The PDK used here is ASAP7 with modified .lib files: the timing, capacitance and power values were changed, while the .lef, .gds and wire RC files are unchanged. All results below are for the modified .lib, and differ from what the original PDK gives.

<file path="config.mk">
export PLATFORM = asap7
export DESIGN_NAME = rr_bus_arbiter
export DESIGN_NICKNAME = d
export VERILOG_FILES = /design/src/rtl/rr_bus_arbiter.sv
export SDC_FILE = /design/constraint.sdc
export NUM_CORES = 1
export LEC_CHECK = 0
export BUFFER_PORTS_ARGS = -buffer_cell BUFx2_ASAP7_75t_R
export CAP_MARGIN = 5
export CORE_UTILIZATION = 56
export CORNER = TC
export DETAILED_ROUTE_END_ITERATION = 8
export PLACE_DENSITY = 0.85
export SLEW_MARGIN = 25
export SYNTH_ARGS = -nofsm -noshare
export SYNTH_HDL_FRONTEND = slang
export SYNTH_SLANG_ARGS = --single-unit
export TC_NLDM_LIB_FILES = /design/modified/asap7sc7p5t_AO_RVT_TT_nldm_211120.lib /design/modified/asap7sc7p5t_INVBUF_RVT_TT_nldm_220122.lib /design/modified/asap7sc7p5t_OA_RVT_TT_nldm_211120.lib /design/modified/asap7sc7p5t_SIMPLE_RVT_TT_nldm_211120.lib /design/modified/asap7sc7p5t_SEQ_RVT_TT_nldm_220123.lib
export TNS_END_PERCENT = 10
</file>
<file path="constraint.sdc">
# times in ps, capacitances in fF
create_clock -name clk_i -period 990 [get_ports clk_i]
set_input_delay 99 -clock clk_i [delete_from_list [all_inputs] [get_ports clk_i]]
set_output_delay 99 -clock clk_i [all_outputs]
set_load 5 [all_outputs]
</file>
<file path="src/rtl/rr_bus_arbiter.sv">
// Round-robin bus arbiter: rotating-priority grant held until done or abandon.
// Optional ARB_HOLD_TIMEOUT_EN adds a MAX_HOLD watchdog and sticky timeout_o.
module rr_bus_arbiter #(
  parameter int NUM_REQ  = 32,
  parameter int ID_W     = 5,
  parameter int MAX_HOLD = 64
) (
  input  logic               clk_i,
  input  logic               reset_i,
  input  logic [NUM_REQ-1:0] req_i,
  input  logic               done_i,
  output logic [NUM_REQ-1:0] grant_o,
  output logic [ID_W-1:0]    grant_id_o,
  output logic               valid_o,
`ifdef ARB_HOLD_TIMEOUT_EN
  output logic               timeout_o,
`endif
  output logic [ID_W-1:0]    ptr_o
);

  typedef enum logic {
    IDLE = 1'b0,
    BUSY = 1'b1
  } state_t;

  state_t               r_state, w_state_d;
  logic [NUM_REQ-1:0]   r_grant, w_grant_d;
  logic [ID_W-1:0]      r_gid, w_gid_d;
  logic                 r_valid, w_valid_d;
  logic [ID_W-1:0]      r_ptr, w_ptr_d;
  logic                 w_any;
  logic [ID_W-1:0]      w_win;
  logic [ID_W-1:0]      w_win_nxt;
  logic                 w_rel;
  logic                 w_to;

  // Scan from ptr upward with wrap; first hit is the winner.
  always_comb begin
    int v_idx;
    w_any = 1'b0;
    w_win = '0;
    for (int i = 0; i < NUM_REQ; i++) begin
      v_idx = int'(r_ptr) + i;
      if (v_idx >= NUM_REQ) v_idx = v_idx - NUM_REQ;
      if (!w_any && req_i[ID_W'(v_idx)]) begin
        w_any = 1'b1;
        w_win = ID_W'(v_idx);
      end
    end
  end

  assign w_win_nxt = (w_win == ID_W'(NUM_REQ - 1))
                   ? '0 : w_win + 1'b1;

`ifdef ARB_HOLD_TIMEOUT_EN
  localparam int HOLD_W = $clog2(MAX_HOLD + 1);

  logic [HOLD_W-1:0] r_hold, w_hold_d;
  logic              r_tmo;

  assign w_to = (r_state == BUSY)
             && (r_hold == HOLD_W'(MAX_HOLD - 1));

  always_comb begin
    w_hold_d = r_hold;
    if (r_state == IDLE) w_hold_d = '0;
    else if (!w_rel)     w_hold_d = r_hold + 1'b1;
  end

  always_ff @(posedge clk_i) begin
    if (reset_i) begin
      r_hold <= '0;
      r_tmo  <= 1'b0;
    end else begin
      r_hold <= w_hold_d;
      if (w_to && !done_i && req_i[r_gid]) r_tmo <= 1'b1;
    end
  end

  assign timeout_o = r_tmo;
`else
  assign w_to = 1'b0;
`endif

  assign w_rel = done_i || !req_i[r_gid] || w_to;

  always_comb begin
    w_state_d = r_state;
    w_grant_d = r_grant;
    w_gid_d   = r_gid;
    w_valid_d = r_valid;
    w_ptr_d   = r_ptr;
    unique case (r_state)
      IDLE: begin
        if (w_any) begin
          w_grant_d        = '0;
          w_grant_d[w_win] = 1'b1;
          w_gid_d          = w_win;
          w_valid_d        = 1'b1;
          w_ptr_d          = w_win_nxt;
          w_state_d        = BUSY;
        end
      end
      BUSY: begin
        if (w_rel) begin
          w_grant_d = '0;
          w_valid_d = 1'b0;
          w_state_d = IDLE;
        end
      end
      default: w_state_d = IDLE;
    endcase
  end

  always_ff @(posedge clk_i) begin
    if (reset_i) begin
      r_state <= IDLE;
      r_grant <= '0;
      r_gid   <= '0;
      r_valid <= 1'b0;
      r_ptr   <= '0;
    end else begin
      r_state <= w_state_d;
      r_grant <= w_grant_d;
      r_gid   <= w_gid_d;
      r_valid <= w_valid_d;
      r_ptr   <= w_ptr_d;
    end
  end

  assign grant_o    = r_grant;
  assign grant_id_o = r_gid;
  assign valid_o    = r_valid;
  assign ptr_o      = r_ptr;

endmodule
</file>
<file path="asap7_excerpts/config.mk">
# Excerpt of asap7/config.mk
# A value set with ?= is a default, which the design's own settings replace.
export DONT_USE_CELLS          = *x1p*_ASAP7* *xp*_ASAP7*
export DONT_USE_CELLS          += SDF* ICG*
export IO_PLACER_H             ?= M4
export IO_PLACER_V             ?= M5
export PLACE_DENSITY ?= 0.60
export MIN_ROUTING_LAYER       ?= M2
export MIN_CLK_ROUTING_LAYER   ?= M4
export MAX_ROUTING_LAYER       ?= M7
</file>
<file path="asap7_excerpts/tech.lef">
# Excerpt of asap7/lef/asap7_tech_1x_201209.lef
LAYER M2
  TYPE ROUTING ;
  DIRECTION HORIZONTAL ;
  WIDTH 0.018 ;
  PITCH 0.045 0.036 ;
END M2
LAYER M3
  TYPE ROUTING ;
  DIRECTION VERTICAL ;
  PITCH 0.036 ;
  WIDTH 0.018 ;
END M3
LAYER M4
  TYPE ROUTING ;
  DIRECTION HORIZONTAL ;
  PITCH 0.048 ;
  WIDTH 0.024 ;
END M4
LAYER M5
  TYPE ROUTING ;
  DIRECTION VERTICAL ;
  PITCH 0.048 ;
  WIDTH 0.024 ;
END M5
LAYER M6
  TYPE ROUTING ;
  DIRECTION HORIZONTAL ;
  PITCH 0.064 ;
  WIDTH 0.032 ;
END M6
LAYER M7
  TYPE ROUTING ;
  DIRECTION VERTICAL ;
  PITCH 0.064 ;
  WIDTH 0.032 ;
  TYPE ROUTING ;
  DIRECTION VERTICAL ;
END M7
# Excerpt of asap7/lef/asap7sc7p5t_28_R_1x_220121a.lef
SITE asap7sc7p5t
  CLASS CORE ;
  SIZE 0.054 BY 0.270 ;
END asap7sc7p5t
</file>
<file path="asap7_excerpts/setRC.tcl">
# Excerpt of asap7/setRC.tcl
# kohm/um and fF/um, for estimates until the routed wires are extracted.
set_layer_rc -layer M2 -resistance 4.62311E-02 -capacitance 1.84542E-01
set_layer_rc -layer M3 -resistance 3.63251E-02 -capacitance 1.53955E-01
set_layer_rc -layer M4 -resistance 2.03083E-02 -capacitance 1.89434E-01
set_layer_rc -layer M5 -resistance 1.93005E-02 -capacitance 1.71593E-01
set_layer_rc -layer M6 -resistance 1.18619E-02 -capacitance 1.76146E-01
set_layer_rc -layer M7 -resistance 1.25311E-02 -capacitance 1.47030E-01
set_wire_rc -signal -resistance 3.23151E-02 -capacitance 1.73323E-01
set_wire_rc -clock -resistance 5.13971E-02 -capacitance 1.44549E-01
</file>
<file path="asap7_excerpts/modified/cells.lib">
/* modified .lib (not the original values) */
/* An excerpt, not the whole library; the values are the modified ones that the flow read. It holds,
   for a selection of cell families, the type with the most total area after synthesis of the first
   run. It also covers part of the worst setup path after layout of the first run. Some of that
   path's arcs have their delay table, with only the index points near the path's slews and loads.
   Where several tables fit an arc's edges, the slowest sets its delay; tables that set no delay on
   this path are left out. Further tables are examples, with their first few index points only.
   Units and nominal conditions, the same in each file, are given once. Other cells, attributes and
   tables are omitted. */
/* /design/modified/asap7sc7p5t_AO_RVT_TT_nldm_211120.lib (modified) */
library (asap7sc7p5t_AO_RVT_TT_nldm_211120) {
  delay_model : table_lookup;
  capacitive_load_unit (1,ff);
  leakage_power_unit : "1pW";
  time_unit : "1ps";
  voltage_unit : "1V";
  nom_voltage : 0.7;
  lu_table_template (delay_template_7x7_x1) {
    variable_1 : input_net_transition;
    variable_2 : total_output_net_capacitance;
  }
  cell (AO21x1_ASAP7_75t_R) {
    area : 0.08748;
    leakage_power () {
      value : 143.173;
    }
    pin (Y) {
      direction : output;
      function : "(A1 * A2) + (B)";
    }
    pin (A1) {
      direction : input;
      capacitance : 0.650549;
      rise_capacitance : 0.650549;
      fall_capacitance : 0.64055;
    }
    pin (A2) {
      direction : input;
      capacitance : 0.666923;
      rise_capacitance : 0.666923;
      fall_capacitance : 0.666444;
    }
    pin (B) {
      direction : input;
      capacitance : 0.667762;
      rise_capacitance : 0.660477;
      fall_capacitance : 0.667762;
    }
  }
  cell (AO22x1_ASAP7_75t_R) {
    area : 0.13122;
    pin (Y) {
      direction : output;
      function : "(A1 * A2) + (B1 * B2)";
      timing () {
        related_pin : "B1";
        timing_sense : positive_unate;
        timing_type : combinational;
        when : "(!A1 * A2 * B2)";
        cell_rise (delay_template_7x7_x1) {
          index_1 ("10, 20, 40, 80");
          index_2 ("0.72, 1.44, 2.88");
          values ( \
            "34.3098, 40.0402, 50.0721", \
            "37.8285, 43.5542, 53.5655", \
            "43.7264, 49.5867, 59.7559", \
            "52.5271, 58.5497, 68.8551" \
          );
        }
      }
    }
    pin (A1) {
      direction : input;
      capacitance : 0.436745;
      rise_capacitance : 0.436745;
      fall_capacitance : 0.436101;
    }
    pin (A2) {
      direction : input;
      capacitance : 0.478034;
      rise_capacitance : 0.472983;
      fall_capacitance : 0.478034;
    }
    pin (B1) {
      direction : input;
      capacitance : 0.46441;
      rise_capacitance : 0.46441;
      fall_capacitance : 0.458159;
    }
    pin (B2) {
      direction : input;
      capacitance : 0.495427;
      rise_capacitance : 0.495427;
      fall_capacitance : 0.49519;
    }
  }
}
/* /design/modified/asap7sc7p5t_INVBUF_RVT_TT_nldm_220122.lib (modified) */
library (asap7sc7p5t_INVBUF_RVT_TT_nldm_211120) {
  lu_table_template (delay_template_7x7_x1) {
    variable_1 : input_net_transition;
    variable_2 : total_output_net_capacitance;
  }
  cell (BUFx2_ASAP7_75t_R) {
    area : 0.0729;
    leakage_power () {
      value : 156.89;
    }
    pin (Y) {
      direction : output;
      function : "A";
    }
    pin (A) {
      direction : input;
      capacitance : 0.657163;
      rise_capacitance : 0.657163;
      fall_capacitance : 0.657103;
    }
  }
  cell (BUFx3_ASAP7_75t_R) {
    area : 0.08748;
    pin (Y) {
      direction : output;
      function : "A";
      timing () {
        related_pin : "A";
        timing_sense : positive_unate;
        timing_type : combinational;
        cell_rise (delay_template_7x7_x1) {
          index_1 ("10, 20, 40");
          index_2 ("5.76, 11.52, 23.04");
          values ( \
            "25.8568, 34.4512, 51.1952", \
            "29.3875, 37.8897, 54.6398", \
            "35.2392, 43.8485, 60.5808" \
          );
        }
      }
    }
    pin (A) {
      direction : input;
      capacitance : 0.774396;
      rise_capacitance : 0.774396;
      fall_capacitance : 0.774366;
    }
  }
  cell (INVx1_ASAP7_75t_R) {
    area : 0.04374;
    leakage_power () {
      value : 46.0429;
    }
    pin (Y) {
      direction : output;
      function : "!A";
      timing () {
        related_pin : "A";
        timing_sense : negative_unate;
        timing_type : combinational;
        cell_rise (delay_template_7x7_x1) {
          index_1 ("5, 10, 20");
          index_2 ("0.72, 1.44, 2.88");
          values ( \
            "9.53187, 13.5809, 21.4942", \
            "12.0051, 16.0299, 23.8918", \
            "15.9986, 21.0707, 29.2071" \
          );
        }
      }
    }
    pin (A) {
      direction : input;
      capacitance : 0.564134;
      rise_capacitance : 0.564134;
      fall_capacitance : 0.563879;
    }
  }
}
/* /design/modified/asap7sc7p5t_OA_RVT_TT_nldm_211120.lib (modified) */
library (asap7sc7p5t_OA_RVT_TT_nldm_211120) {
  lu_table_template (delay_template_7x7_x1) {
    variable_1 : input_net_transition;
    variable_2 : total_output_net_capacitance;
  }
  power_lut_template (power_template_7x7_x1) {
    variable_1 : input_transition_time;
    variable_2 : total_output_net_capacitance;
  }
  cell (OA211x2_ASAP7_75t_R) {
    area : 0.11664;
    leakage_power () {
      value : 101.405;
    }
    pin (Y) {
      direction : output;
      function : "(A1 * B * C) + (A2 * B * C)";
      timing () {
        related_pin : "A1";
        timing_sense : positive_unate;
        timing_type : combinational;
        cell_rise (delay_template_7x7_x1) {
          index_1 ("5, 10, 20");
          index_2 ("1.44, 2.88, 5.76");
          values ( \
            "31.78, 36.8377, 45.2819", \
            "33.4822, 38.5461, 46.9804", \
            "37.2211, 42.2668, 50.6761" \
          );
        }
      }
      internal_power () {
        related_pin : "C";
        when : "(!A1 * A2 * B)";
        rise_power (power_template_7x7_x1) {
          index_1 ("5, 10, 20");
          index_2 ("1.44, 2.88, 5.76");
          values ( \
            "0.169679, 0.175253, 0.182374", \
            "0.167902, 0.173601, 0.181211", \
            "0.166636, 0.171898, 0.179051" \
          );
        }
      }
    }
    pin (A1) {
      direction : input;
      capacitance : 0.47833;
      rise_capacitance : 0.473461;
      fall_capacitance : 0.47833;
    }
    pin (A2) {
      direction : input;
      capacitance : 0.50657;
      rise_capacitance : 0.506318;
      fall_capacitance : 0.50657;
    }
    pin (B) {
      direction : input;
      capacitance : 0.385936;
      rise_capacitance : 0.385936;
      fall_capacitance : 0.379798;
    }
    pin (C) {
      direction : input;
      capacitance : 0.396365;
      rise_capacitance : 0.396365;
      fall_capacitance : 0.387939;
    }
  }
}
/* /design/modified/asap7sc7p5t_SIMPLE_RVT_TT_nldm_211120.lib (modified) */
library (asap7sc7p5t_SIMPLE_RVT_TT_nldm_211120) {
  lu_table_template (delay_template_7x7_x1) {
    variable_1 : input_net_transition;
    variable_2 : total_output_net_capacitance;
  }
  power_lut_template (power_template_7x7_x1) {
    variable_1 : input_transition_time;
    variable_2 : total_output_net_capacitance;
  }
  cell (AND2x2_ASAP7_75t_R) {
    area : 0.08748;
    leakage_power () {
      value : 121.327;
    }
    pin (Y) {
      direction : output;
      function : "(A * B)";
      timing () {
        related_pin : "B";
        timing_sense : positive_unate;
        timing_type : combinational;
        cell_rise (delay_template_7x7_x1) {
          index_1 ("10, 20, 40");
          index_2 ("1.44, 2.88");
          values ( \
            "33.2464, 38.9429", \
            "38.0624, 43.7169", \
            "46.1132, 51.906" \
          );
        }
      }
    }
    pin (A) {
      direction : input;
      capacitance : 0.401161;
      rise_capacitance : 0.401161;
      fall_capacitance : 0.390185;
    }
    pin (B) {
      direction : input;
      capacitance : 0.436847;
      rise_capacitance : 0.436601;
      fall_capacitance : 0.436847;
    }
  }
  cell (AND2x4_ASAP7_75t_R) {
    area : 0.1458;
    pin (Y) {
      direction : output;
      function : "(A * B)";
      timing () {
        related_pin : "B";
        timing_sense : positive_unate;
        timing_type : combinational;
        cell_fall (delay_template_7x7_x1) {
          index_1 ("20, 40, 80");
          index_2 ("2.88, 5.76");
          values ( \
            "37.2648, 42.0977", \
            "47.2589, 52.192", \
            "61.162, 66.5401" \
          );
        }
      }
    }
    pin (A) {
      direction : input;
      capacitance : 0.848941;
      rise_capacitance : 0.848941;
      fall_capacitance : 0.830116;
    }
    pin (B) {
      direction : input;
      capacitance : 0.818726;
      rise_capacitance : 0.817924;
      fall_capacitance : 0.818726;
    }
  }
  cell (NAND2x1_ASAP7_75t_R) {
    area : 0.08748;
    leakage_power () {
      value : 52.9166;
    }
    pin (Y) {
      direction : output;
      function : "(!A) + (!B)";
      timing () {
        related_pin : "A";
        timing_sense : negative_unate;
        timing_type : combinational;
        cell_rise (delay_template_7x7_x1) {
          index_1 ("5, 10");
          index_2 ("0.72, 1.44");
          values ( \
            "10.7922, 13.875", \
            "12.5762, 15.7602" \
          );
        }
      }
    }
    pin (A) {
      direction : input;
      capacitance : 0.960478;
      rise_capacitance : 0.960478;
      fall_capacitance : 0.925352;
    }
    pin (B) {
      direction : input;
      capacitance : 0.960621;
      rise_capacitance : 0.959178;
      fall_capacitance : 0.960621;
    }
  }
  cell (NOR3x1_ASAP7_75t_R) {
    area : 0.16038;
    leakage_power () {
      value : 89.0017;
    }
    pin (Y) {
      direction : output;
      function : "(!A * !B * !C)";
      timing () {
        related_pin : "A";
        timing_sense : negative_unate;
        timing_type : combinational;
        cell_rise (delay_template_7x7_x1) {
          index_1 ("5, 10");
          index_2 ("0.72, 1.44");
          values ( \
            "14.5697, 19.3202", \
            "16.7111, 21.5933" \
          );
        }
      }
      internal_power () {
        related_pin : "C";
        rise_power (power_template_7x7_x1) {
          index_1 ("5, 10, 20");
          index_2 ("0.72, 1.44");
          values ( \
            "0.685426, 0.686409", \
            "0.681961, 0.68434", \
            "0.677892, 0.679903" \
          );
        }
      }
    }
    pin (A) {
      direction : input;
      capacitance : 1.53953;
      rise_capacitance : 1.53953;
      fall_capacitance : 1.53593;
    }
    pin (B) {
      direction : input;
      capacitance : 1.49551;
      rise_capacitance : 1.43555;
      fall_capacitance : 1.49551;
    }
    pin (C) {
      direction : input;
      capacitance : 1.44518;
      rise_capacitance : 1.3789;
      fall_capacitance : 1.44518;
    }
  }
  cell (OR3x1_ASAP7_75t_R) {
    area : 0.08748;
    leakage_power () {
      value : 120.52;
    }
    pin (Y) {
      direction : output;
      function : "(A) + (B) + (C)";
    }
    pin (A) {
      direction : input;
      capacitance : 0.485037;
      rise_capacitance : 0.485037;
      fall_capacitance : 0.483318;
    }
    pin (B) {
      direction : input;
      capacitance : 0.453511;
      rise_capacitance : 0.444229;
      fall_capacitance : 0.453511;
    }
    pin (C) {
      direction : input;
      capacitance : 0.453745;
      rise_capacitance : 0.443598;
      fall_capacitance : 0.453745;
    }
  }
  cell (OR3x2_ASAP7_75t_R) {
    area : 0.10206;
    pin (Y) {
      direction : output;
      function : "(A) + (B) + (C)";
      timing () {
        related_pin : "A";
        timing_sense : positive_unate;
        timing_type : combinational;
        cell_fall (delay_template_7x7_x1) {
          index_1 ("20, 40");
          index_2 ("1.44, 2.88, 5.76, 11.52");
          values ( \
            "54.1745, 60.3475, 70.2212, 86.6965", \
            "63.2898, 69.4349, 79.2898, 95.7331" \
          );
        }
      }
    }
    pin (A) {
      direction : input;
      capacitance : 0.484997;
      rise_capacitance : 0.484997;
      fall_capacitance : 0.484388;
    }
    pin (B) {
      direction : input;
      capacitance : 0.451912;
      rise_capacitance : 0.442588;
      fall_capacitance : 0.451912;
    }
    pin (C) {
      direction : input;
      capacitance : 0.475985;
      rise_capacitance : 0.466494;
      fall_capacitance : 0.475985;
    }
  }
  cell (XNOR2x2_ASAP7_75t_R) {
    area : 0.16038;
    leakage_power () {
      value : 269.652;
    }
    pin (Y) {
      direction : output;
      function : "(A * B) + (!A * !B)";
      timing () {
        related_pin : "B";
        timing_sense : negative_unate;
        timing_type : combinational;
        when : "!A";
        cell_fall (delay_template_7x7_x1) {
          index_1 ("40, 80, 160");
          index_2 ("5.76, 11.52");
          values ( \
            "80.1903, 96.1346", \
            "88.8468, 104.724", \
            "101.16, 117.069" \
          );
        }
      }
    }
    pin (A) {
      direction : input;
      capacitance : 1.10883;
      rise_capacitance : 1.10397;
      fall_capacitance : 1.10883;
    }
    pin (B) {
      direction : input;
      capacitance : 1.072;
      rise_capacitance : 1.072;
      fall_capacitance : 0.952778;
    }
  }
}
/* /design/modified/asap7sc7p5t_SEQ_RVT_TT_nldm_220123.lib (modified) */
library (asap7sc7p5t_SEQ_RVT_TT_nldm_220123) {
  lu_table_template (delay_template_7x7) {
    variable_1 : input_net_transition;
    variable_2 : total_output_net_capacitance;
  }
  power_lut_template (passive_power_template_7x1) {
    variable_1 : input_transition_time;
  }
  cell (DFFHQNx1_ASAP7_75t_R) {
    area : 0.2916;
    leakage_power () {
      value : 183.79;
    }
    pin (QN) {
      direction : output;
      function : "IQN";
    }
    pin (CLK) {
      direction : input;
      capacitance : 0.460494;
      rise_capacitance : 0.460233;
      fall_capacitance : 0.460494;
      internal_power () {
        when : "(!D * !QN)";
        fall_power (passive_power_template_7x1) {
          index_1 ("5, 10, 20");
          values ( \
            "0.573837, 0.570405, 0.564506" \
          );
        }
      }
    }
    pin (D) {
      direction : input;
      capacitance : 0.542057;
      rise_capacitance : 0.542057;
      fall_capacitance : 0.539035;
    }
    ff (IQN,IQNN) {
      clocked_on : "CLK";
      next_state : "!D";
    }
  }
  cell (DFFHQNx3_ASAP7_75t_R) {
    area : 0.32076;
    pin (QN) {
      direction : output;
      function : "IQN";
      timing () {
        related_pin : "CLK";
        timing_sense : non_unate;
        timing_type : rising_edge;
        cell_fall (delay_template_7x7) {
          index_1 ("20, 40, 80");
          index_2 ("2.88, 5.76, 11.52");
          values ( \
            "78.6728, 86.8681, 99.2299", \
            "84.5921, 92.7865, 105.143", \
            "92.7263, 100.907, 113.257" \
          );
        }
      }
    }
    pin (CLK) {
      direction : input;
      capacitance : 0.461004;
      rise_capacitance : 0.461004;
      fall_capacitance : 0.460742;
    }
    pin (D) {
      direction : input;
      capacitance : 0.54192;
      rise_capacitance : 0.54192;
      fall_capacitance : 0.539295;
    }
    ff (IQN,IQNN) {
      clocked_on : "CLK";
      next_state : "!D";
    }
  }
}
</file>
The following results are with the modified .lib, not the original.
After elaboration in Yosys (flattened, before gate mapping) --
Index checks and enable logic that the tools add are counted.
Storage, ports and cells: register bits 44, input port bits 35
Cells by class: add/subtract/negate cells 64, bitwise gates (word level) 1, equality and inequality tests 3, muxes and demuxes 206, $lt $le $gt $ge 67, reductions and logical operators 67
Operator list (count):
- $mux 5 | 65
- $lt 5x7->1 const B | 32
- $ge 6x6->1 const B | 31
- $bmux 1 s5 | 33
- $sub 5x1->5 const B | 32
- $mux 1 | 102
- $add 5x5->6 const B | 16
- $mux 32 | 2
- $pmux 32 s2 | 1
- $add 5x4->6 const B | 8
- $logic_and 1x1->1 | 32
- $logic_not 1->1 | 32
- $add 5x3->6 const B | 4
- $add 5x2->6 const B | 2
- $lt 5x6->1 const B | 2
- $add 5x1->6 const B | 1
- $ge 5x6->1 const B | 1
- $add 5x1->5 const B | 1
- $demux 1 s5 | 1
- $eq 5x5->1 const B | 1
- $ge 5x1->1 const B | 1
- $pmux 1 s2 | 2
- $reduce_and 2->1 | 2
- $ne 2x1->1 const B | 1
- other kinds (3) | 3

Longest topological paths before layout --
Gate-level depths: netlist of the first run.
depth after elaboration 105, gate-level depth with buffers 20

Worst setup path before layout of the first run --
OpenSTA, ideal clock, no wires.
kind flip-flop to flip-flop, start point register r_ptr[1], in the netlist ptr_o[1], end point register r_ptr[4], in the netlist ptr_o[4], period minus slack after synthesis 951.6 ps, setup time 22.5 ps, arrival 929.1 ps, path slack 38.4 ps, cell stages (with the launch flop) 20, path buffers 5, cells stage by stage DFFHQNx1 BUFx6f INVx1 BUFx3 NAND2x1 AO32x1 NOR2x1 AO32x1 BUFx3 OR3x1 BUFx2 OR4x2 BUFx3 OR4x1 AND5x1 AND3x1 AOI21x1 AND2x2 AND3x1 AO221x2
On the way: word-level cells in the longest chain between the ends 101, elaborated cells between the ends (all ways) 353, those cells by class add/sub (64); order compare (32); eq/ne (1); mux (193); reduce/logical (63)
RTL lines:
- from (decl) | RTL line 30 | logic [ID_W-1:0] r_ptr, w_ptr_d;
- from (signal assigned) | RTL line 127 | r_ptr <= w_ptr_d;
- parallel branches: the longest is 101 deep, another holds $add 5x1->6
Several ways; the timed one is not identified. The select of a mux whose other input is x is not followed. A chain may end at the register's enable or synchronous reset.

Final worst setup path of the first run --
start point register r_ptr[1], in the netlist ptr_o[1], end point register r_grant[12], in the netlist grant_o[12]
On the way: word-level cells in the longest chain between the ends 105, elaborated cells between the ends (all ways) 358, those cells by class add/sub (63); order compare (34); eq/ne (1); mux (196); reduce/logical (64)
RTL lines:
- parallel branches: the longest is 105 deep, another holds $add 5x1->6
- to (signal assigned) | RTL line 124 | r_grant <= w_grant_d;
- to (decl) | RTL line 27 | logic [NUM_REQ-1:0] r_grant, w_grant_d;
Several ways; the timed one is not identified. The select of a mux whose other input is x is not followed.

Use of the excerpt's cells after synthesis of the first run --
Cells by type:
- DFFHQNx1 | count 44, area 12.830 um2
- OA211x2 | count 101, area 11.781 um2
- NOR3x1 | count 58, area 9.302 um2
- NAND2x1 | count 104, area 9.098 um2
- OR3x1 | count 91, area 7.961 um2
- AND2x2 | count 83, area 7.261 um2
- BUFx2 | count 85, area 6.196 um2
- XNOR2x2 | count 33, area 5.293 um2
- AO21x1 | count 53, area 4.636 um2
- INVx1 | count 87, area 3.805 um2
- AO22x1 | count 16, area 2.100 um2
- BUFx3 | count 10, area 0.875 um2
- AND2x4 | count 4, area 0.583 um2
- OR3x2 | count 1, area 0.102 um2
- types not in the excerpt (37) | count 424, area 52.065 um2
- total | count 1194, area 133.888 um2

Slew, load and delay along the final worst setup path of the first run --
Loads are pin plus wire capacitance. Wire resistance can move a delay away from a plain table lookup.
Launch: kind flip-flop to flip-flop, clock arrival at the launching flip-flop 65.3 ps
Arc by arc:
- DFFHQNx3 | arc CLK->QN, edge in and out rise->fall, input wire delay 0.0 ps, input transition 30.4 ps, output load 8.67 fF, arc delay 95.8 ps
- BUFx12f | arc A->Y, edge in and out fall->fall, input wire delay 0.9 ps, input transition 50.7 ps, output load 32.35 fF, arc delay 39.9 ps
- AOI211x1 | arc A2->Y, edge in and out fall->rise, input wire delay 8.2 ps, input transition 39.8 ps, output load 1.15 fF, arc delay 35.1 ps
- XNOR2x2 | arc B->Y, edge in and out rise->fall, input wire delay 0.1 ps, input transition 53.1 ps, output load 7.01 fF, arc delay 85.9 ps
- AND2x2 | arc B->Y, edge in and out fall->fall, input wire delay 1.1 ps, input transition 51.0 ps, output load 0.81 fF, arc delay 50.4 ps
- AO33x2 | arc B3->Y, edge in and out fall->fall, input wire delay 0.1 ps, input transition 16.2 ps, output load 1.67 fF, arc delay 71.3 ps
- OR3x2 | arc A->Y, edge in and out fall->fall, input wire delay 0.3 ps, input transition 25.8 ps, output load 4.47 fF, arc delay 67.9 ps
- AND5x1 | arc D->Y, edge in and out fall->fall, input wire delay 1.1 ps, input transition 39.6 ps, output load 2.11 fF, arc delay 61.3 ps
- AND5x1 | arc C->Y, edge in and out fall->fall, input wire delay 0.3 ps, input transition 29.9 ps, output load 3.09 fF, arc delay 59.1 ps
- AND2x4 | arc B->Y, edge in and out fall->fall, input wire delay 0.6 ps, input transition 40.9 ps, output load 3.47 fF, arc delay 48.4 ps
- BUFx3 | arc A->Y, edge in and out fall->fall, input wire delay 0.3 ps, input transition 18.5 ps, output load 4.46 fF, arc delay 27.7 ps
- AOI21x1 | arc A1->Y, edge in and out fall->rise, input wire delay 1.0 ps, input transition 17.2 ps, output load 2.53 fF, arc delay 31.9 ps
- AO31x2 | arc B->Y, edge in and out rise->rise, input wire delay 0.4 ps, input transition 68.8 ps, output load 1.37 fF, arc delay 64.9 ps
- AND5x2 | arc A->Y, edge in and out rise->rise, input wire delay 0.1 ps, input transition 24.0 ps, output load 2.83 fF, arc delay 61.1 ps
- BUFx3 | arc A->Y, edge in and out rise->rise, input wire delay 0.7 ps, input transition 35.6 ps, output load 5.91 fF, arc delay 33.7 ps
- AND3x1 | arc B->Y, edge in and out rise->rise, input wire delay 1.1 ps, input transition 24.9 ps, output load 1.47 fF, arc delay 49.3 ps
- AO22x1 | arc B1->Y, edge in and out rise->rise, input wire delay 0.2 ps, input transition 33.3 ps, output load 0.68 fF, arc delay 41.4 ps
- AND2x2 | arc B->Y, edge in and out rise->rise, input wire delay 0.1 ps, input transition 19.5 ps, output load 0.80 fF, arc delay 35.3 ps
End of the path: arrival 1042.3 ps, data required time 1044.1 ps, path slack 1.8 ps

The following results are with the modified .lib, not the original.
==> impl_metrics.tcl, run 1 <==
set metrics [dict create \
    route.m3.wl_um 2060 \
    ys_ff_latch 44 \
    drive_gt1_share_pct 47.2 \
    cp.arrival_ps 1042 \
    syn_area_um2 134 \
    diodes 0 \
    m4_length_um 742 \
    synth-seq-area-share_pct 9.58 \
    drtAntennaViolNets 0 \
    slowest_stage "DFFHQNx3" \
    cts_tree "done" \
    rows 56 \
    gp_congestion 0.689 \
    start_util_pct 57.5 \
    r2r_start "ptr_o[1]" \
    synthArstFlopShare_pct 0 \
    dp_cells 1430 \
    hold_end "r_state" \
    clock_sinks 44 \
    nets 1383 \
    synth_area_leaders "DFFHQNx1 9.6%, OA211x2 8.8%, NOR3x1 6.9%, NAND2x1 6.8%, OR3x1 5.9%" \
    fin_cells 1461 \
    dp_hpwl_um 3480 \
    track_usage_pct 15.9 \
    synth_top_area_share_pct 9.58 \
    die_h_um 17.5 \
    setup_ws_ps 1.76 \
    drv_cap 0 \
    io_buffers 77 \
    dieArea_um2 305 \
    crit_buf_inv 3 \
    io_pins 78 \
    core_um2 233 \
    period_needed_ps 988 \
    worstSetupPathType "flip-flop to flip-flop" \
    timing.setup.tns_ps 0 \
    slew_headroom_pct 58.8 \
    netlist_top_cells_count "104 x NAND2x1, 101 x OA211x2, 91 x OR3x1" \
    cp_slowest_stage_delay_ps 96 \
    path_cells "BUFx12f -> AOI211x1 -> XNOR2x2 -> AND2x2 -> AO33x2 -> OR3x2 -> AND5x1 -> AND5x1 -> AND2x4 -> BUFx3 -> AOI21x1 -> AO31x2 -> AND5x2 -> BUFx3 -> AND3x1 -> AO22x1 -> AND2x2" \
    r2r_cells 17 \
    ys_warn_count 1 \
    cts.hold.buffers_added 0 \
    via_count 13786 \
    syn_area_per_cell_um2 0.112 \
    r2r-end "grant_o[12]" \
    clk_latency_ps 67 \
    r2r_slack_ps 2 \
    setup.worst_path.start_class "flip-flop" \
    dp_worst_setup_slack_ps -13.1 \
    setup_viol 0 \
    tightest_slew_ps 132 \
    hold_path_class "input port to flip-flop" \
    status "finished, final reports clean" \
    yosys.area.top_type "DFFHQNx1" \
    syn_to_final_growth_pct 14.1 \
    grt_pass1_wl_um 6160 \
    vias_per_cell 9.44 \
    grt_pass1_vias 11638 \
    hp-start "reset_i" \
    routed_wl_um 4300 \
    hold-path-cell-count 2 \
    initialDrtViolationCount 505 \
    cts_root_buf "BUFx4" \
    htreeDepth 2 \
    end_kind "flip-flop" \
    clk_path_buf_depth 2 \
    timing.final.max_slew_violations 0 \
    cts_made_buffers 5 \
    fmax_mhz 1010 \
    hold_viol_final 0 \
    grt_max_degree 39 \
    path_max_fanout 35 \
    ys_types 51 \
    synth.most_common_cell "NAND2x1" \
    post_drt_wl_per_cell_um 2.94 \
    rsz0062_at_grt "yes" \
    synth_ff_type "DFFHQNx1" \
    cp.required_ps 1044 \
    cp_top_family "simple AND/OR/NAND/NOR gates" \
    die_w_um 17.5 \
    fillCellCount 1089 \
    syn_nets 1229 \
    syn_inst 1194 \
    grt.overflow.total 0 \
    drc 0 \
    skew_ps 4.50 \
    m2_length_um 1250 \
    dr.pass1.iters 4 \
    path_clk_slew_ps 31 \
    period_share_pct 99.8 \
]
## layout make-up
| cell class | instances | area (µm²) | share of cell area (%) |
|---|---|---|---|
| Timing Repair Buffer | 252 | 22.9 | 15.0 |
| Clock inverter | 3 | 0.277 | 0.181 |
| Tap cell | 112 | 3.27 | 2.14 |
| Sequential cell | 44 | 12.9 | 8.44 |
| Inverter | 90 | 4.02 | 2.63 |
| Clock buffer | 5 | 0.510 | 0.334 |
| Multi-Input combinational cell | 955 | 109 | 71.3 |
## metal layers
| layer | vias to the layer above | GRT usage (%) | part of all wire, % |
|---|---|---|---|
| M1 | 4827 | - | - |
| M4 | 277 | 4.25 | 17 |
| M5 | 8 | 5.06 | 5.6 |
| M6 | 0 | 0.0412 | 0.093 |
| M3 | 1630 | 32.4 | 48 |
| M7 | - | 0.169 | 0 |
| M2 | 7044 | 35.3 | 29 |
## stage by stage
step / utilization [%] / hold slack, ps / instance area [µm²]
floorplan: - / 83.9 / 134
global placement: 63.9 / 84.8 / 149
detailed placement: 64.1 / 85.2 / 149
CTS: 64.7 / 52.9 / 151
global route: 65.7 / 53.0 / 153
finish: 65.7 / 53.5 / 153
## registers in the layout (all words and copies together) (netlist names)
signal,count
r_state,1
valid_o,1
grant_o,32
grant_id_o,5
ptr_o,5
## cells by family after synthesis
group	after synthesis	synth area share (%)
buffers and inverters	196	9.47
AOI/OAI and AO/OA	385	36.4
and+or+nand+nor	532	40.1
DFF	44	9.58
xor gates and xnor gates	37	4.44
## worst max-delay path by stage
stage                  start          end  slack (ps)  depth (start not counted)
global route        ptr_o[1]   grant_o[8]          -5                         17
floorplan           ptr_o[1]     ptr_o[4]          38                         19
detailed placement  ptr_o[0]   grant_o[3]         -13                         15
CTS                 ptr_o[1]     ptr_o[3]           2                         17
finish              ptr_o[1]  grant_o[12]           2                         17
global placement    ptr_o[0]   grant_o[1]          -7                         15
## layout by cell type, fill, tap and decap left out, types with 12 or more instances in the layout
master    instances
XNOR2x2          33
OR3x1            83
AOI211x1         16
AOI22x1          12
AO32x1           20
BUFx6f           30
NAND2x1         104
INVx1            86
AOI21x1          18
OR2x2            27
OR5x1            13
AND2x2           82
OAI22x1          25
NOR2x1           36
BUFx2            79
AND3x1           40
AND4x1           12
BUFx3           141
DFFHQNx1         40
NOR3x1           57
OR4x1            36
AO21x1           52
OAI21x1          17
OA33x2           30
AND5x1           14
OA211x2         101
OA21x2           36
AO22x1           16
## timing repair
item                                   4_1_cts  5_1_grt
resized for setup                            4       16
setup endpoints to repair                   27       36
cloned                                       0        1
endpoints found under the hold margin        0        0
setup buffers                                5       17
pin swaps                                    4       19
Power of run 1 is left out: the tool's default activity adds up to more than one toggle a clock period on the data nets, which glitch-free logic cannot reach.
==> run 2, diff against run 1 <==
- CORE_ASPECT_RATIO: unset -> 1.2
- PLACE_DENSITY: 0.85 -> 0.88
- clock period: 990 -> 870 ps (I/O delays scaled with it)
The following results are with the modified .lib, not the original.
==> run 2 against run 1 <==
Net effect: via count rose by 19%; sequential cell count is the same; wire length grew 33%; the flow now finishes with violations (negative setup slack); highest routed layer is now M7; non-clock buffer count up 254; setup slack worse by 140 ps; sequential share of layout area is 1.2 points lower; register-to-register slack lost 140 ps; critical path depth increased by 1; critical path type unchanged.
==> impl_metrics.tcl, run 2 (synthesis results as in run 1) <==
set metrics [dict create \
    status "finished, violations left" \
    violations "negative setup slack" \
    timing.setup.tns_ps -4805 \
    drive_gt1_share_pct 56.5 \
    r2r_start "ptr_o[2]" \
    path_cells "BUFx6f -> XNOR2x1 -> OR3x2 -> BUFx3 -> OA33x2 -> AOI21x1 -> AO211x2 -> AOI211x1 -> BUFx3 -> AND3x4 -> AO22x2 -> OR4x2 -> OA21x2 -> OR5x1 -> OR3x1 -> BUFx6f -> OAI22x1 -> AND2x2" \
    slew_headroom_pct 27.6 \
    drv_cap 0 \
    core_um2 235 \
    vias_per_cell 9.51 \
    clk_latency_ps 67 \
    dieArea_um2 305 \
    track_usage_pct 20.6 \
    path_clk_slew_ps 30 \
    setup_viol 42 \
    routed_wl_um 5740 \
    crit_buf_inv 4 \
    holdWs_ps 42.5 \
    period_share_pct 116 \
    die_h_um 18.9 \
    setup_ws_ps -141 \
    grt_pass1_wl_um 7920 \
    dp_cells 1671 \
    gp_congestion 0.694 \
    nets 1637 \
    dp_hpwl_um 4170 \
    hold_end "r_state" \
    cp_slowest_stage_delay_ps 97 \
    post_drt_wl_per_cell_um 3.32 \
    hold_viol_final 0 \
    htreeDepth 2 \
    largest_reg_flops 32 \
    fin_cells 1727 \
    r2r_slack_ps -141 \
    diodes 0 \
    tightest_slew_ps 232 \
    grt.overflow.total 0 \
    via_count 16432 \
    clk_path_buf_depth 2 \
    period_needed_ps 1011 \
    cp_top_family "simple AND/OR/NAND/NOR gates" \
    rsz0062_at_grt "yes" \
    clock_sinks 44 \
    r2r_cells 18 \
    dr.pass1.iters 4 \
    grt_max_degree 45 \
    path_max_fanout 7 \
    cts_made_buffers 5 \
    syn_to_final_growth_pct 32.5 \
    final_cell_area_um2 177 \
    placed_cell_area_um2 170 \
    drc 0 \
    end_kind "flip-flop" \
    worstSetupPathType "flip-flop to flip-flop" \
    rows 62 \
    r2r-end "grant_o[28]" \
    hold_path_class "input port to flip-flop" \
    hold-path-cell-count 2 \
    io_pins 78 \
    skew_ps 4.71 \
    slowest_stage "DFFHQNx2" \
    cts_tree "done" \
    setup.worst_path.start_class "flip-flop" \
    layout_commonest_cell "BUFx3" \
    io_buffers 77 \
    drtAntennaViolNets 0 \
    cts.hold.buffers_added 0 \
    hp-start "reset_i" \
    cts_root_buf "BUFx4" \
    fmax_mhz 989 \
    cp.arrival_ps 1065 \
    grt_pass1_vias 14405 \
    cp_num_cells 18 \
    mostFrequentLayoutCells "384 x BUFx3, 102 x NAND2x1, 101 x OA211x2" \
    timing.final.max_slew_violations 0 \
    die_w_um 16.1 \
    start_util_pct 57.0 \
    initialDrtViolationCount 613 \
    cp.required_ps 924 \
]
## run 2: cell count changes in the layout (fill, tap and decap cells not counted), moves of 2 or more
| cell | previous run | this run |
|---|---|---|
| BUFx3 | 141 | 384 |
| BUFx6f | 30 | 38 |
| AND3x1 | 40 | 36 |
| AND5x1 | 14 | 10 |
| AND5x2 | 1 | 5 |
| AND2x2 | 82 | 79 |
| AND2x4 | 5 | 8 |
| AND3x2 | 1 | 4 |
| BUFx4f | 0 | 3 |
| AND4x2 | 2 | 4 |
| NAND2x1 | 104 | 102 |
| NAND2x2 | 0 | 2 |
## run 2: worst max-delay path by stage
stage,start,to
3_5_place_dp,ptr_o[0],grant_o[1]
6_report,ptr_o[2],grant_o[28]
4_1_cts,ptr_o[1],grant_o[28]
2_1_floorplan,ptr_o[1],ptr_o[4]
3_3_place_gp,ptr_o[0],grant_o[7]
5_1_grt,ptr_o[2],grant_o[28]
## run 2: repair_timing
| item | CTS | global route |
|---|---|---|
| endpoints found under the setup margin | 42 | 42 |
| pin swaps | 73 | 32 |
| gates resized for setup | 35 | 8 |
| endpoints found under the hold margin | 0 | 0 |
| setup buffers | 32 | 13 |
| gates cloned | 2 | 1 |
## run 2: area by class of cell
cell class | count | area, µm²
clock buffer | 6 | 0.685
timing repair buffer | 506 | 45.8
sequential | 44 | 12.9
clock inverter | 2 | 0.175
tap | 124 | 3.62
inverter | 90 | 4.02
multi-input combinational | 955 | 110
fill | 796 | 57.6
## run 2: through the flow
step,worst slack (ps),util (%)
3_5_place_dp,-129,72.4
6_report,-141,75.5
5_1_grt,-146,75.5
4_1_cts,-83.2,74.7
3_3_place_gp,-112,72.4
2_1_floorplan,-71.1,-
## run 2: routing by layer
layer	GRT usage (%)	wire (µm)	part of all wire [%]
M2	35.8	1250	22
M3	44.6	2780	48
M4	5.93	958	17
M5	13.7	684	12
M6	0	13	0.23
M7	0.368	53	0.92
Power of run 2 is left out for the same reason.
==> run 3, diff against run 2 <==
- PLACE_DENSITY: 0.88 -> 0.85
- clock period: 870 -> 1120 ps (I/O delays scaled with it)
The following results are with the modified .lib, not the original.
==> run 3 against run 2 <==
Net effect: final area down 22%; via count down 24%; global-route usage shrank 6.1 points; the run now ends clean; final cell count fell by 23%.
==> impl_metrics.tcl, run 3 (synthesis results as in run 1) <==
set metrics [dict create \
    clk_latency_ps 65 \
    fmax_mhz 905 \
    grt_max_degree 81 \
    largest_reg_flops 32 \
    drc 0 \
    gp_congestion 0.689 \
    r2r_start "ptr_o[1]" \
    post_drt_wl_per_cell_um 2.95 \
    cp.arrival_ps 1156 \
    skew_ps 4.32 \
    core_um2 235 \
    vias_per_cell 9.44 \
    grt.overflow.total 0 \
    syn_to_final_growth_pct 3.53 \
    routed_wl_um 3910 \
    cts_root_buf "BUFx4" \
    via_count 12541 \
    cts_tree "done" \
    io_pins 78 \
    htreeDepth 2 \
    cts_made_buffers 5 \
    route.m3.wl_um 2020 \
    hp-start "reset_i" \
    die_h_um 18.9 \
    dieArea_um2 305 \
    drive_gt1_share_pct 39.9 \
    period_needed_ps 1105 \
    fillCellCount 1184 \
    worstSetupPathType "flip-flop to flip-flop" \
    io_buffers 77 \
    status "finished, final reports clean" \
    path_clk_slew_ps 30 \
    start_util_pct 57.0 \
    drtAntennaViolNets 0 \
    dp_hpwl_um 3200 \
    multi_input_area_um2 109 \
    rsz0062_at_grt "no" \
    cts_setup_buffers 0 \
    dr.pass1.iters 4 \
    setup_viol 0 \
    hold_end "r_state" \
    grt_pass1_vias 10900 \
    seqCellArea_um2 12.9 \
    clock_sinks 44 \
    hold_viol_final 0 \
    period_share_pct 98.6 \
    m2_length_um 1060 \
    r2r-end "grant_o[4]" \
    clk_path_buf_depth 2 \
    hold-path-cell-count 2 \
    drv_cap 0 \
    initialDrtViolationCount 404 \
    setup.worst_path.start_class "flip-flop" \
    diodes 0 \
    r2r_cells 14 \
    rows 62 \
    hold_path_class "input port to flip-flop" \
    grt_pass1_wl_um 5710 \
    slew_headroom_pct 46.0 \
    path_max_fanout 19 \
    end_kind "flip-flop" \
    timing.setup.tns_ps 0 \
    track_usage_pct 14.5 \
    die_w_um 16.1 \
    r2r_slack_ps 15 \
    tightest_slew_ps 173 \
    cp-startpoint "ptr_o[1]" \
    m4_length_um 587 \
    mostFrequentLayoutCells "104 x NAND2x1, 101 x OA211x2, 90 x OR3x1" \
    nets 1238 \
    timing.final.max_slew_violations 0 \
    layout_commonest_cell "NAND2x1" \
    cp.required_ps 1171 \
]
==> run 3: changes by cell type in the layout (fill, tap and decap cells not counted), sizes merged <==
cell  change
BUF     -400
AND4      -1
INV       +1
OR4       +1
==> run 3: per-layer routing <==
layer,track usage (%),part of all wire (%)
M7,0,0
M6,0,0.026
M5,5.49,6.2
M4,3.37,15
M3,32.3,52
M2,28.8,27
==> run 3: what timing repair did <==
item | 4_1_cts | 5_1_grt
hold buffers | 0 | 0
resized for setup | 0 | 2
endpoints found under the hold margin | 0 | 0
setup endpoints to repair | 0 | 20
==> run 3: cell type report <==
| class | instances | share of cell area [%] |
|---|---|---|
| Sequential cell | 44 | 9.31 |
| Clock buffer | 5 | 0.368 |
| Clock inverter | 3 | 0.200 |
| Timing Repair Buffer | 107 | 6.28 |
| Tap cell | 124 | 2.61 |
| Multi-Input combinational cell | 955 | 78.4 |
| Inverter | 90 | 2.87 |
==> run 3: worst max path at each step <==
| stage | to | slack [ps] | cells after the start |
|---|---|---|---|
| global placement | grant_o[16] | 31 | 16 |
| detailed placement | grant_o[16] | 24 | 16 |
| floorplan | ptr_o[4] | 168 | 19 |
| global route | grant_o[1] | 2 | 14 |
| CTS | grant_o[16] | 21 | 16 |
| finish | grant_o[4] | 15 | 14 |
==> run 3: per-stage QoR <==
| step | setup slack (ps) | std cells | hold slack [ps] | area [µm²] | util, % |
|---|---|---|---|---|---|
| detailed placement | 24.5 | 1319 | 87.7 | 138 | 58.5 |
| global placement | 30.5 | 1319 | 86.9 | 138 | 58.5 |
| CTS | 20.5 | 1327 | 66.3 | 138 | 58.9 |
| floorplan | 168 | 1194 | 83.9 | 134 | - |
| global route | 1.64 | 1328 | 66.0 | 139 | 59.0 |
| finish | 15.2 | 1328 | 66.4 | 139 | 59.0 |
==> run 3: critical path, cell delays in order, from the launching register on <==
cell and delay [ps]:
DFFHQNx3 113, AOI21x1 73, XNOR2x2 117, OR3x1 76
AO33x2 79, OR3x1 74, AND5x1 76, AND5x1 64
AND2x4 53, AO32x1 50, OR4x1 71, OR3x2 80
OR3x1 81, OAI22x1 31, AND2x2 43
Power of run 3 is left out for the same reason.
